File: config.mk
export PLATFORM = asap7
export DESIGN_NAME = pipeline_hazard_ctrl
export DESIGN_NICKNAME = d
export VERILOG_FILES = /design/src/rtl/pipeline_pkg.sv /design/src/rtl/pipeline_hazard_ctrl_forward_unit.sv /design/src/rtl/pipeline_hazard_ctrl.sv
export SDC_FILE = /design/constraint.sdc
export NUM_CORES = 1
export LEC_CHECK = 0
export BUFFER_PORTS_ARGS = -buffer_cell BUFx2_ASAP7_75t_R
export CAP_MARGIN = 20
export CORE_MARGIN = 1.5
export CORE_UTILIZATION = 43
export CORNER = BC
export DETAILED_ROUTE_END_ITERATION = 10
export PLACE_DENSITY = 0.79
export SLEW_MARGIN = 20
export SYNTH_ARGS = -nofsm -noshare
export SYNTH_HDL_FRONTEND = slang
export SYNTH_SLANG_ARGS = --single-unit
File: constraint.sdc
# times in ps, capacitances in fF
create_clock -name clk -period 130 [get_ports clk]
set_input_delay 0 -clock clk [delete_from_list [all_inputs] [get_ports clk]]
set_output_delay 0 -clock clk [all_outputs]
set_load 1 [all_outputs]
File: src/rtl/pipeline_pkg.sv
// Shared constants and types for the 8-bit pipeline hazard controller.
// Forwarding selects, opcodes and controller FSM state.
package pipeline_pkg;

    localparam logic [1:0] FWD_REG = 2'b00;
    localparam logic [1:0] FWD_WB  = 2'b01;
    localparam logic [1:0] FWD_MEM = 2'b10;

    localparam logic [3:0] OPC_ADD  = 4'b0000;
    localparam logic [3:0] OPC_LOAD = 4'b1000;
    localparam logic [3:0] OPC_MUL  = 4'b1011;

    typedef enum logic [0:0] {
        RUN   = 1'b0,
        MULTI = 1'b1
    } ctrl_state_t;

    // MULTI dwell length: the start cycle is spent in RUN, so MULTI
    // covers the remaining MUL_LAT-2 stall cycles (at least one).
    function automatic logic [3:0] mul_cnt_init(input int lat);
        if (lat > 2) begin
            return 4'(lat - 2);
        end
        return 4'd1;
    endfunction

endpackage

File: src/rtl/pipeline_hazard_ctrl_forward_unit.sv
// Combinational EX operand forwarding select generation.
// MEM result beats WB result; R0 is never forwarded.
module forward_unit
    import pipeline_pkg::*;
#(
    parameter int REG_AW = 3
) (
    input  logic [REG_AW-1:0] ex_rs1,
    input  logic [REG_AW-1:0] ex_rs2,
    input  logic [REG_AW-1:0] mem_rd,
    input  logic [REG_AW-1:0] wb_rd,
    input  logic              mem_regwrite,
    input  logic              wb_regwrite,
    output logic [1:0]        forward_a,
    output logic [1:0]        forward_b
);

    logic mem_ok;
    logic wb_ok;

    assign mem_ok = mem_regwrite && (mem_rd != '0);
    assign wb_ok  = wb_regwrite && (wb_rd != '0);

    // Per-operand select with MEM over WB priority
    always_comb begin
        forward_a = FWD_REG;
        forward_b = FWD_REG;
        if (mem_ok && (mem_rd == ex_rs1)) begin
            forward_a = FWD_MEM;
        end else if (wb_ok && (wb_rd == ex_rs1)) begin
            forward_a = FWD_WB;
        end
        if (mem_ok && (mem_rd == ex_rs2)) begin
            forward_b = FWD_MEM;
        end else if (wb_ok && (wb_rd == ex_rs2)) begin
            forward_b = FWD_WB;
        end
    end

endmodule

File: src/rtl/pipeline_hazard_ctrl.sv
// Hazard/sequencing controller: forwarding, load-use stall, branch flush, MUL FSM.
// Optional perf counters enabled by defining HAZARD_CTRL_PERF_EN.
module pipeline_hazard_ctrl
    import pipeline_pkg::*;
#(
    parameter int               REG_AW     = 3,
    parameter int               OPC_W      = 4,
    parameter logic [OPC_W-1:0] MUL_OPCODE = OPC_MUL,
    parameter int               MUL_LAT    = 4
) (
    input  logic              clk,
    input  logic              rst_n,
    input  logic [REG_AW-1:0] id_rs1,
    input  logic [REG_AW-1:0] id_rs2,
    input  logic              id_use_rs1,
    input  logic              id_use_rs2,
    input  logic              ex_valid,
    input  logic [OPC_W-1:0]  ex_opcode,
    input  logic [REG_AW-1:0] ex_rs1,
    input  logic [REG_AW-1:0] ex_rs2,
    input  logic [REG_AW-1:0] ex_rd,
    input  logic              ex_memread,
    input  logic              ex_branch_taken,
    input  logic [REG_AW-1:0] mem_rd,
    input  logic [REG_AW-1:0] wb_rd,
    input  logic              mem_regwrite,
    input  logic              wb_regwrite,
    output logic [1:0]        forward_a,
    output logic [1:0]        forward_b,
    output logic              pc_en,
    output logic              if_id_en,
    output logic              id_ex_en,
    output logic              pc_sel_branch,
    output logic              if_id_flush,
    output logic              id_ex_bubble,
    output logic              ex_mem_bubble,
    output logic              alu_start,
    output logic              busy
`ifdef HAZARD_CTRL_PERF_EN
    ,
    output logic [15:0]       perf_stall_cnt,
    output logic [15:0]       perf_flush_cnt,
    output logic [15:0]       perf_mul_cnt
`endif
);

    localparam logic [3:0] CNT_INIT = mul_cnt_init(MUL_LAT);

    ctrl_state_t state_q, state_d;
    logic [3:0]  cnt_q, cnt_d;
    logic        done_q, done_d;
    logic [3:0]  fwd_hold_q, fwd_hold_d;

    logic [1:0]  fwd_a;
    logic [1:0]  fwd_b;
    logic        load_use;
    logic        mul_hit;

    forward_unit #(
        .REG_AW (REG_AW)
    ) u_fwd (
        .ex_rs1       (ex_rs1),
        .ex_rs2       (ex_rs2),
        .mem_rd       (mem_rd),
        .wb_rd        (wb_rd),
        .mem_regwrite (mem_regwrite),
        .wb_regwrite  (wb_regwrite),
        .forward_a    (fwd_a),
        .forward_b    (fwd_b)
    );

    assign load_use = ex_valid && ex_memread && (ex_rd != '0)
                   && ((id_use_rs1 && (id_rs1 == ex_rd))
                    || (id_use_rs2 && (id_rs2 == ex_rd)));

    // done_q masks the MUL still sitting in EX the cycle after it finished
    assign mul_hit = ex_valid && (ex_opcode == MUL_OPCODE)
                  && !ex_branch_taken && !done_q;

    // Next-state and pipeline control; everything reads 0 during reset
    always_comb begin
        state_d       = state_q;
        cnt_d         = cnt_q;
        done_d        = 1'b0;
        fwd_hold_d    = fwd_hold_q;
        forward_a     = FWD_REG;
        forward_b     = FWD_REG;
        pc_en         = 1'b0;
        if_id_en      = 1'b0;
        id_ex_en      = 1'b0;
        pc_sel_branch = 1'b0;
        if_id_flush   = 1'b0;
        id_ex_bubble  = 1'b0;
        ex_mem_bubble = 1'b0;
        alu_start     = 1'b0;
        busy          = 1'b0;
        if (!rst_n) begin
            state_d    = RUN;
            cnt_d      = 4'd0;
            fwd_hold_d = 4'd0;
        end else begin
            case (state_q)
                MULTI: begin
                    busy      = 1'b1;
                    forward_a = fwd_hold_q[3:2];
                    forward_b = fwd_hold_q[1:0];
                    if (cnt_q <= 4'd1) begin
                        state_d = RUN;
                        cnt_d   = 4'd0;
                        done_d  = 1'b1;
                    end else begin
                        ex_mem_bubble = 1'b1;
                        cnt_d         = cnt_q - 4'd1;
                    end
                end
                default: begin
                    forward_a = fwd_a;
                    forward_b = fwd_b;
                    pc_en     = 1'b1;
                    if_id_en  = 1'b1;
                    id_ex_en  = 1'b1;
                    if (ex_branch_taken) begin
                        pc_sel_branch = 1'b1;
                        if_id_flush   = 1'b1;
                        id_ex_bubble  = 1'b1;
                    end else if (mul_hit) begin
                        alu_start     = 1'b1;
                        pc_en         = 1'b0;
                        if_id_en      = 1'b0;
                        id_ex_en      = 1'b0;
                        ex_mem_bubble = 1'b1;
                        state_d       = MULTI;
                        cnt_d         = CNT_INIT;
                        fwd_hold_d    = {fwd_a, fwd_b};
                    end else if (load_use) begin
                        pc_en        = 1'b0;
                        if_id_en     = 1'b0;
                        id_ex_bubble = 1'b1;
                    end
                end
            endcase
        end
    end

    // Controller state registers with synchronous reset
    always_ff @(posedge clk) begin
        if (!rst_n) begin
            state_q    <= RUN;
            cnt_q      <= 4'd0;
            done_q     <= 1'b0;
            fwd_hold_q <= 4'd0;
        end else begin
            state_q    <= state_d;
            cnt_q      <= cnt_d;
            done_q     <= done_d;
            fwd_hold_q <= fwd_hold_d;
        end
    end

`ifdef HAZARD_CTRL_PERF_EN
    logic [15:0] perf_stall_q, perf_stall_d;
    logic [15:0] perf_flush_q, perf_flush_d;
    logic [15:0] perf_mul_q, perf_mul_d;

    // Saturating event counters
    always_comb begin
        perf_stall_d = perf_stall_q;
        perf_flush_d = perf_flush_q;
        perf_mul_d   = perf_mul_q;
        if (rst_n && !pc_en && (perf_stall_q != 16'hFFFF)) begin
            perf_stall_d = perf_stall_q + 16'd1;
        end
        if (pc_sel_branch && (perf_flush_q != 16'hFFFF)) begin
            perf_flush_d = perf_flush_q + 16'd1;
        end
        if (alu_start && (perf_mul_q != 16'hFFFF)) begin
            perf_mul_d = perf_mul_q + 16'd1;
        end
    end

    // Counter registers, cleared by reset
    always_ff @(posedge clk) begin
        if (!rst_n) begin
            perf_stall_q <= 16'd0;
            perf_flush_q <= 16'd0;
            perf_mul_q   <= 16'd0;
        end else begin
            perf_stall_q <= perf_stall_d;
            perf_flush_q <= perf_flush_d;
            perf_mul_q   <= perf_mul_d;
        end
    end

    assign perf_stall_cnt = perf_stall_q;
    assign perf_flush_cnt = perf_flush_q;
    assign perf_mul_cnt   = perf_mul_q;
`endif

endmodule

==> qor.yml, run 1 <==
wl_m4_um: 37
synth_warnings: 1
r2r-end: "fwd_hold_q[2]"
synth.cell_area_um2: 13.53
arrival_ps: 158
synth.ff_latch_count: 10
ant_nets: 0
start_util_pct: 45.05
hold_viol: 0
cp_top_family: "simple AND/OR/NAND/NOR gates"
p_leak_nw: 15.45
slew-limit-headroom_pct: 84.73
irDropWorstVdd_mv: 11.81
yosys.area.top_type: "DFFHQNx1"
grt_start_max_net_pins: 20
yosysTopAreaCellShare_pct: 21.55
dr_wl_m3_um: 158
rows: 20
synthArstFlopShare_pct: 0
power.density_nw_per_um2: 15100
cts_buffers: 3
endpoint_kind: "primary output"
fin_skew_ps: 1.211
clock-sinks: 10
switching_share_pct: 26.08
cts_htree_levels: 1
holdWs_ps: 1.420
max_stage_delay_ps: 43
p_seq_share_pct: 39.9
num_antenna_cells: 0
syn_nets: 143
hpwl_um: 280
dp_slack_ps: -8.281
cts_root_buffer: "BUFx2"
crit_path_cell_trace: "NAND2x1 -> OR5x1 -> AND3x2 -> AO32x1 -> BUFx3"
worstReg2RegStart: "done_q"
core_region_area_um2: 30.03
grt_pass1_vias: 1217
reg2reg_setup_slack_ps: -24
place.port_buffers: 46
syn_avg_cell_area_um2: 0.1241
track_usage_pct: 5.542
crit_type: "reg2out"
synthCells: 109
grt.overflow.total: 0
grt_pass1_wl_um: 546
finalWorstSetupSlack_ps: -28.06
clkTransAtPathRegs_ps: 13
vias_per_cell: 5.574
drive_above_1_share_pct: 67.07
drtIter0Drc: 14
area_growth_pct: 44.08
required_ps: 130
vias: 1137
wl_per_cell_um: 1.608
final_nets: 200
crit_buf_inv: 1
final_core_util_pct: 64.90
synth_ff_type: "DFFHQNx1"
min_period_ps: 158.1
start_kind: "flop"
min_path_cells: 2
drt_wl_total_um: 328
ys_seq_area_share_pct: 21.55
fmax_mhz: 6327
drv_slew: 0
p_sw_uw: 76.77
timing.final.crit_share_pct: 121.6
cp_num_cells: 5
path_max_fanout: 3
dieArea_um2: 74.11
die_x_um: 8.609
min_to: "cnt_q[2]"
cp_slowest_cell: "DFFHQNx1"
cts_tree: "done"
insertion_delay_ps: 28
rsz0062_at_grt: "true"
drc: 0
internal_power_uw: 217.5
p_comb_share_pct: 37.0
rr_worst_depth: 7
worst_hold_path_type: "in2reg"
violations: "negative setup slack"
status: "finished with violations"
wl_m2_um: 111
hold_path.startpoint: "rst_n"
synth.area.top_cells: "DFFHQNx1 22%, XNOR2x2 14%, XOR2x2 7.1%, AND3x1 5.2%, NAND2x1 4.5%"
setup_viol: 21
tightest_slew_ps: 48.85
cts.path.max_buffers: 2
io_pins: 47
tns_ps: -361.5
die_h_um: 8.609
clkPwrFrac_pct: 23.1
yosys-top-cells-count: "12 x INVx1, 12 x XNOR2x2, 10 x DFFHQNx1"
first_pass_iters: 3
maxCapViolations: 0
gp_congestion: 0.5072
synth_cell_types: 27
power groups by stage:
stage | Combinational (mW) | Clock (mW) | Sequential (mW)
2_1_floorplan | 0.0663 | 0 | 0.121
3_3_place_gp | 0.104 | 0 | 0.121
3_5_place_dp | 0.106 | 0 | 0.121
4_1_cts | 0.109 | 0.0700 | 0.117
5_1_grt | 0.113 | 0.0727 | 0.117
6_report | 0.109 | 0.0679 | 0.117
worst reg2reg max path, stage by stage (launching register included):
cell	delay, ps
DFFHQNx1	43
AND2x4	17
AND5x2	25
BUFx3	15
BUFx6f	12
NAND2x2	9
AND3x1	14
AO21x2	18
cells in the final DEF, fill, tap and decap left out:
cell / synthesis / layout
NOR2x1: 2 / 2
OA211x2: 4 / 4
INVx1: 12 / 11
NAND2x2: 1 / 2
XNOR2x2: 12 / 12
AND2x4: 2 / 2
AND3x1: 8 / 8
OR3x1: 3 / 3
AO21x1: 5 / 5
NAND2x1: 7 / 6
OR4x2: 2 / 2
BUFx3: 1 / 15
BUFx6f: 0 / 4
BUFx12f: 0 / 1
AO32x1: 2 / 2
XOR2x2: 6 / 6
AOI21x1: 2 / 2
DFFHQNx2: 0 / 2
AND4x1: 5 / 5
AND3x4: 1 / 1
OA21x2: 3 / 3
AND2x2: 5 / 5
AND5x1: 1 / 1
AND5x2: 2 / 2
AO21x2: 4 / 4
OR2x2: 2 / 2
BUFx2: 5 / 41
OR5x1: 1 / 1
AND3x2: 1 / 1
DFFHQNx1: 10 / 8
INVx2: 0 / 1
timing repair:
action / CTS / global route
resized for setup: 17 / 4
setup buffers: 7 / 4
endpoints found under the hold margin: 0 / 0
pin swaps: 14 / 11
hold buffers: 0 / 0
endpoints found under the setup margin: 17 / 21
worst max path at each step:
stage / start / to / slack, ps
2_1_floorplan: done_q / fwd_hold_q[2] / -6
3_3_place_gp: done_q / fwd_hold_q[2] / -7
3_5_place_dp: done_q / fwd_hold_q[2] / -8
4_1_cts: done_q / id_ex_bubble / -30
5_1_grt: done_q / id_ex_bubble / -33
6_report: done_q / id_ex_bubble / -28
metal layers:
layer	vias up	track usage (%)	share of wire (%)
M1	486	-	-
M2	553	9.896	34
M3	76	11.35	48
M4	22	2.866	11
M5	0	2.967	6.1
M6	0	0	0
M7	-	0	0
flip-flops by register name (all words and copies together), names as in the netlist:
register    count
state_q         1
cnt_q           4
done_q          1
fwd_hold_q      4
per-stage QoR:
step	power (mW)	instances	area, µm²
global placement	0.2250	193	18.01
detailed placement	0.2269	193	18.01
CTS	0.2964	203	19.29
floorplan	0.1874	109	13.57
global route	0.3034	204	19.49
finish	0.2943	204	19.49
kinds of logic after synthesis:
family / synth area share [%]
xor gates and xnor gates: 21.34
and+or+nand+nor: 34.48
AOI/OAI and AO/OA: 15.41
buffers and inverters: 7.220
DFF: 21.55
cell type report:
class / instances / area, µm²
timing repair buffer: 58 / 4.928
clock buffer: 3 / 0.2187
fill: 159 / 10.54
inverter: 12 / 0.5395
multi-input combinational: 81 / 9.696
sequential: 10 / 2.945
tap: 40 / 1.166
No activity file was read; power rests on OpenSTA's default activity.
==> run 2: changes to the inputs <==
CTS_CLUSTER_SIZE = 28   (was default)
PLACE_DENSITY = 0.77   (was 0.79)
clock period = 205 ps   (was 130 ps; I/O delays follow)
==> qor.yml, run 2 (same netlist as run 1, synthesis figures left out) <==
slew-limit-headroom_pct: 81.22  # -3.5 points
drv_slew: 0  # unchanged
area_growth_pct: 33.19
grt.overflow.total: 0  # unchanged
cts_tree: "done"
crit_path_cell_trace: "AND2x4 -> AND5x2 -> AO21x1 -> AND2x2 -> BUFx2"
worst_hold_path_type: "in2reg"
final_nets: 189  # -5.5%
die_h_um: 8.609  # unchanged
p_leak_nw: 12.80  # -17%
path_max_fanout: 6  # +3
required_ps: 205  # +75 ps
mostFrequentLayoutCells: "49 x BUFx2, 12 x INVx1, 12 x XNOR2x2"
track_usage_pct: 5.329  # -0.21 points
arrival_ps: 171  # +13 ps
hpwl_um: 283  # +1.1%
tightest_slew_ps: 60.10  # +11.24 ps
vias: 1123  # -1.2%
dieArea_um2: 74.11  # unchanged
core_region_area_um2: 30.03  # unchanged
layout.cells.non_filler: 194  # -4.9%
ant_nets: 0  # unchanged
cp_slowest_cell: "DFFHQNx1"
min_period_ps: 171.1
fmax_mhz: 5843
max_stage_delay_ps: 43  # about the same
reg.largest.list: "cnt_q: 4 flops, fwd_hold_q: 4 flops"
status: "finished, final reports clean"
drtIter0Drc: 40  # +26
num_antenna_cells: 0  # unchanged
setup_viol: 0  # -100%
io_pins: 47  # unchanged
start_util_pct: 45.05  # unchanged
timing.final.crit_share_pct: 83.49
grt_pass1_vias: 1152  # -5.3%
post-cts-setup-buffers: 0  # -7
rsz0062_at_grt: "false"
irDropWorstVdd_mv: 6.321  # -46%
dp.cells: 190  # -1.6%
clock-sinks: 10  # unchanged
tns_ps: 0  # +361.5 ps
start_kind: "flop"
postCtsResizedCells: 0  # -17
wl_per_cell_um: 1.613  # +0.35%
insertion_delay_ps: 29  # about the same
register_area_um2: 2.916  # -0.99%
cts.path.max_buffers: 2  # unchanged
vias_per_cell: 5.789  # +3.9%
layout_commonest_cell: "BUFx2"
hold_viol: 0  # unchanged
crit_buf_inv: 1  # unchanged
gp_congestion: 0.5054  # -0.35%
grt_start_max_net_pins: 20  # unchanged
drt_wl_total_um: 313  # -4.6%
rows: 20  # unchanged
cts_hold_buf: 0  # unchanged
first_pass_iters: 2  # -1
die_x_um: 8.609  # unchanged
place.port_buffers: 46  # unchanged
reg2reg_setup_slack_ps: 61  # +85 ps
fill_cells: 171  # +7.5%
cts_htree_levels: 1  # unchanged
endpoint_kind: "primary output"
clkTransAtPathRegs_ps: 15  # +2 ps
multiInputGateArea_um2: 9.637  # -0.60%
cts_root_buffer: "BUFx2"
cp_top_family: "simple AND/OR/NAND/NOR gates"
cts_buffers: 3  # unchanged
drc: 0  # unchanged
crit_type: "reg2out"
fin_skew_ps: 1.715  # +0.5037 ps
drive_above_1_share_pct: 62.34  # -4.7 points
final_core_util_pct: 60.00  # -4.9 points
maxCapViolations: 0  # unchanged
power.density_nw_per_um2: 11030  # -27%
holdWs_ps: 0.02066  # -1.399 ps
grt_pass1_wl_um: 524  # -4.0%
## run 2: path summary, 6_finish.rpt
| check | start | end | depth (start not counted) |
|---|---|---|---|
| worst max-delay path | done_q | ex_mem_bubble | 5 |
| worst min register to register | cnt_q[3] | cnt_q[3] | 2 |
| worst max register to register | state_q | fwd_hold_q[0] | 4 |
| worst min-delay path | rst_n | cnt_q[3] | 2 |
## run 2: metrics by stage
step                      cell area (µm²)  setup WS, ps  power, mW
after floorplan                     13.53         62.23     0.1188
after global placement              17.69         59.07     0.1426
after detailed placement            17.69         57.21     0.1437
after CTS                           18.02         33.41     0.1988
after global routing                18.02         28.38     0.2035
final                               18.02         33.85     0.1988
## run 2: routing by layer
layer	wire, µm	GRT usage (%)	vias up
M1	-	-	465
M2	107	9.540	574
M3	156	11.31	62
M4	29	2.380	22
M5	20	2.692	0
M6	0	0	0
M7	0	0	-
## run 2: cell type report
type / count / share of cell area [%]
inverter: 12 / 2.913
clock buffer: 4 / 1.861
multi-input combinational: 81 / 53.48
timing repair buffer: 47 / 19.09
tap: 40 / 6.472
sequential: 10 / 16.18
## run 2: power breakdown
part | switching (mW) | internal [mW] | total, mW
logic | 0.0245 | 0.0419 | 0.0665
clock network | 0.0266 | 0.0313 | 0.0579
registers | 0.000399 | 0.0740 | 0.0744
total | 0.0515 | 0.147 | 0.199
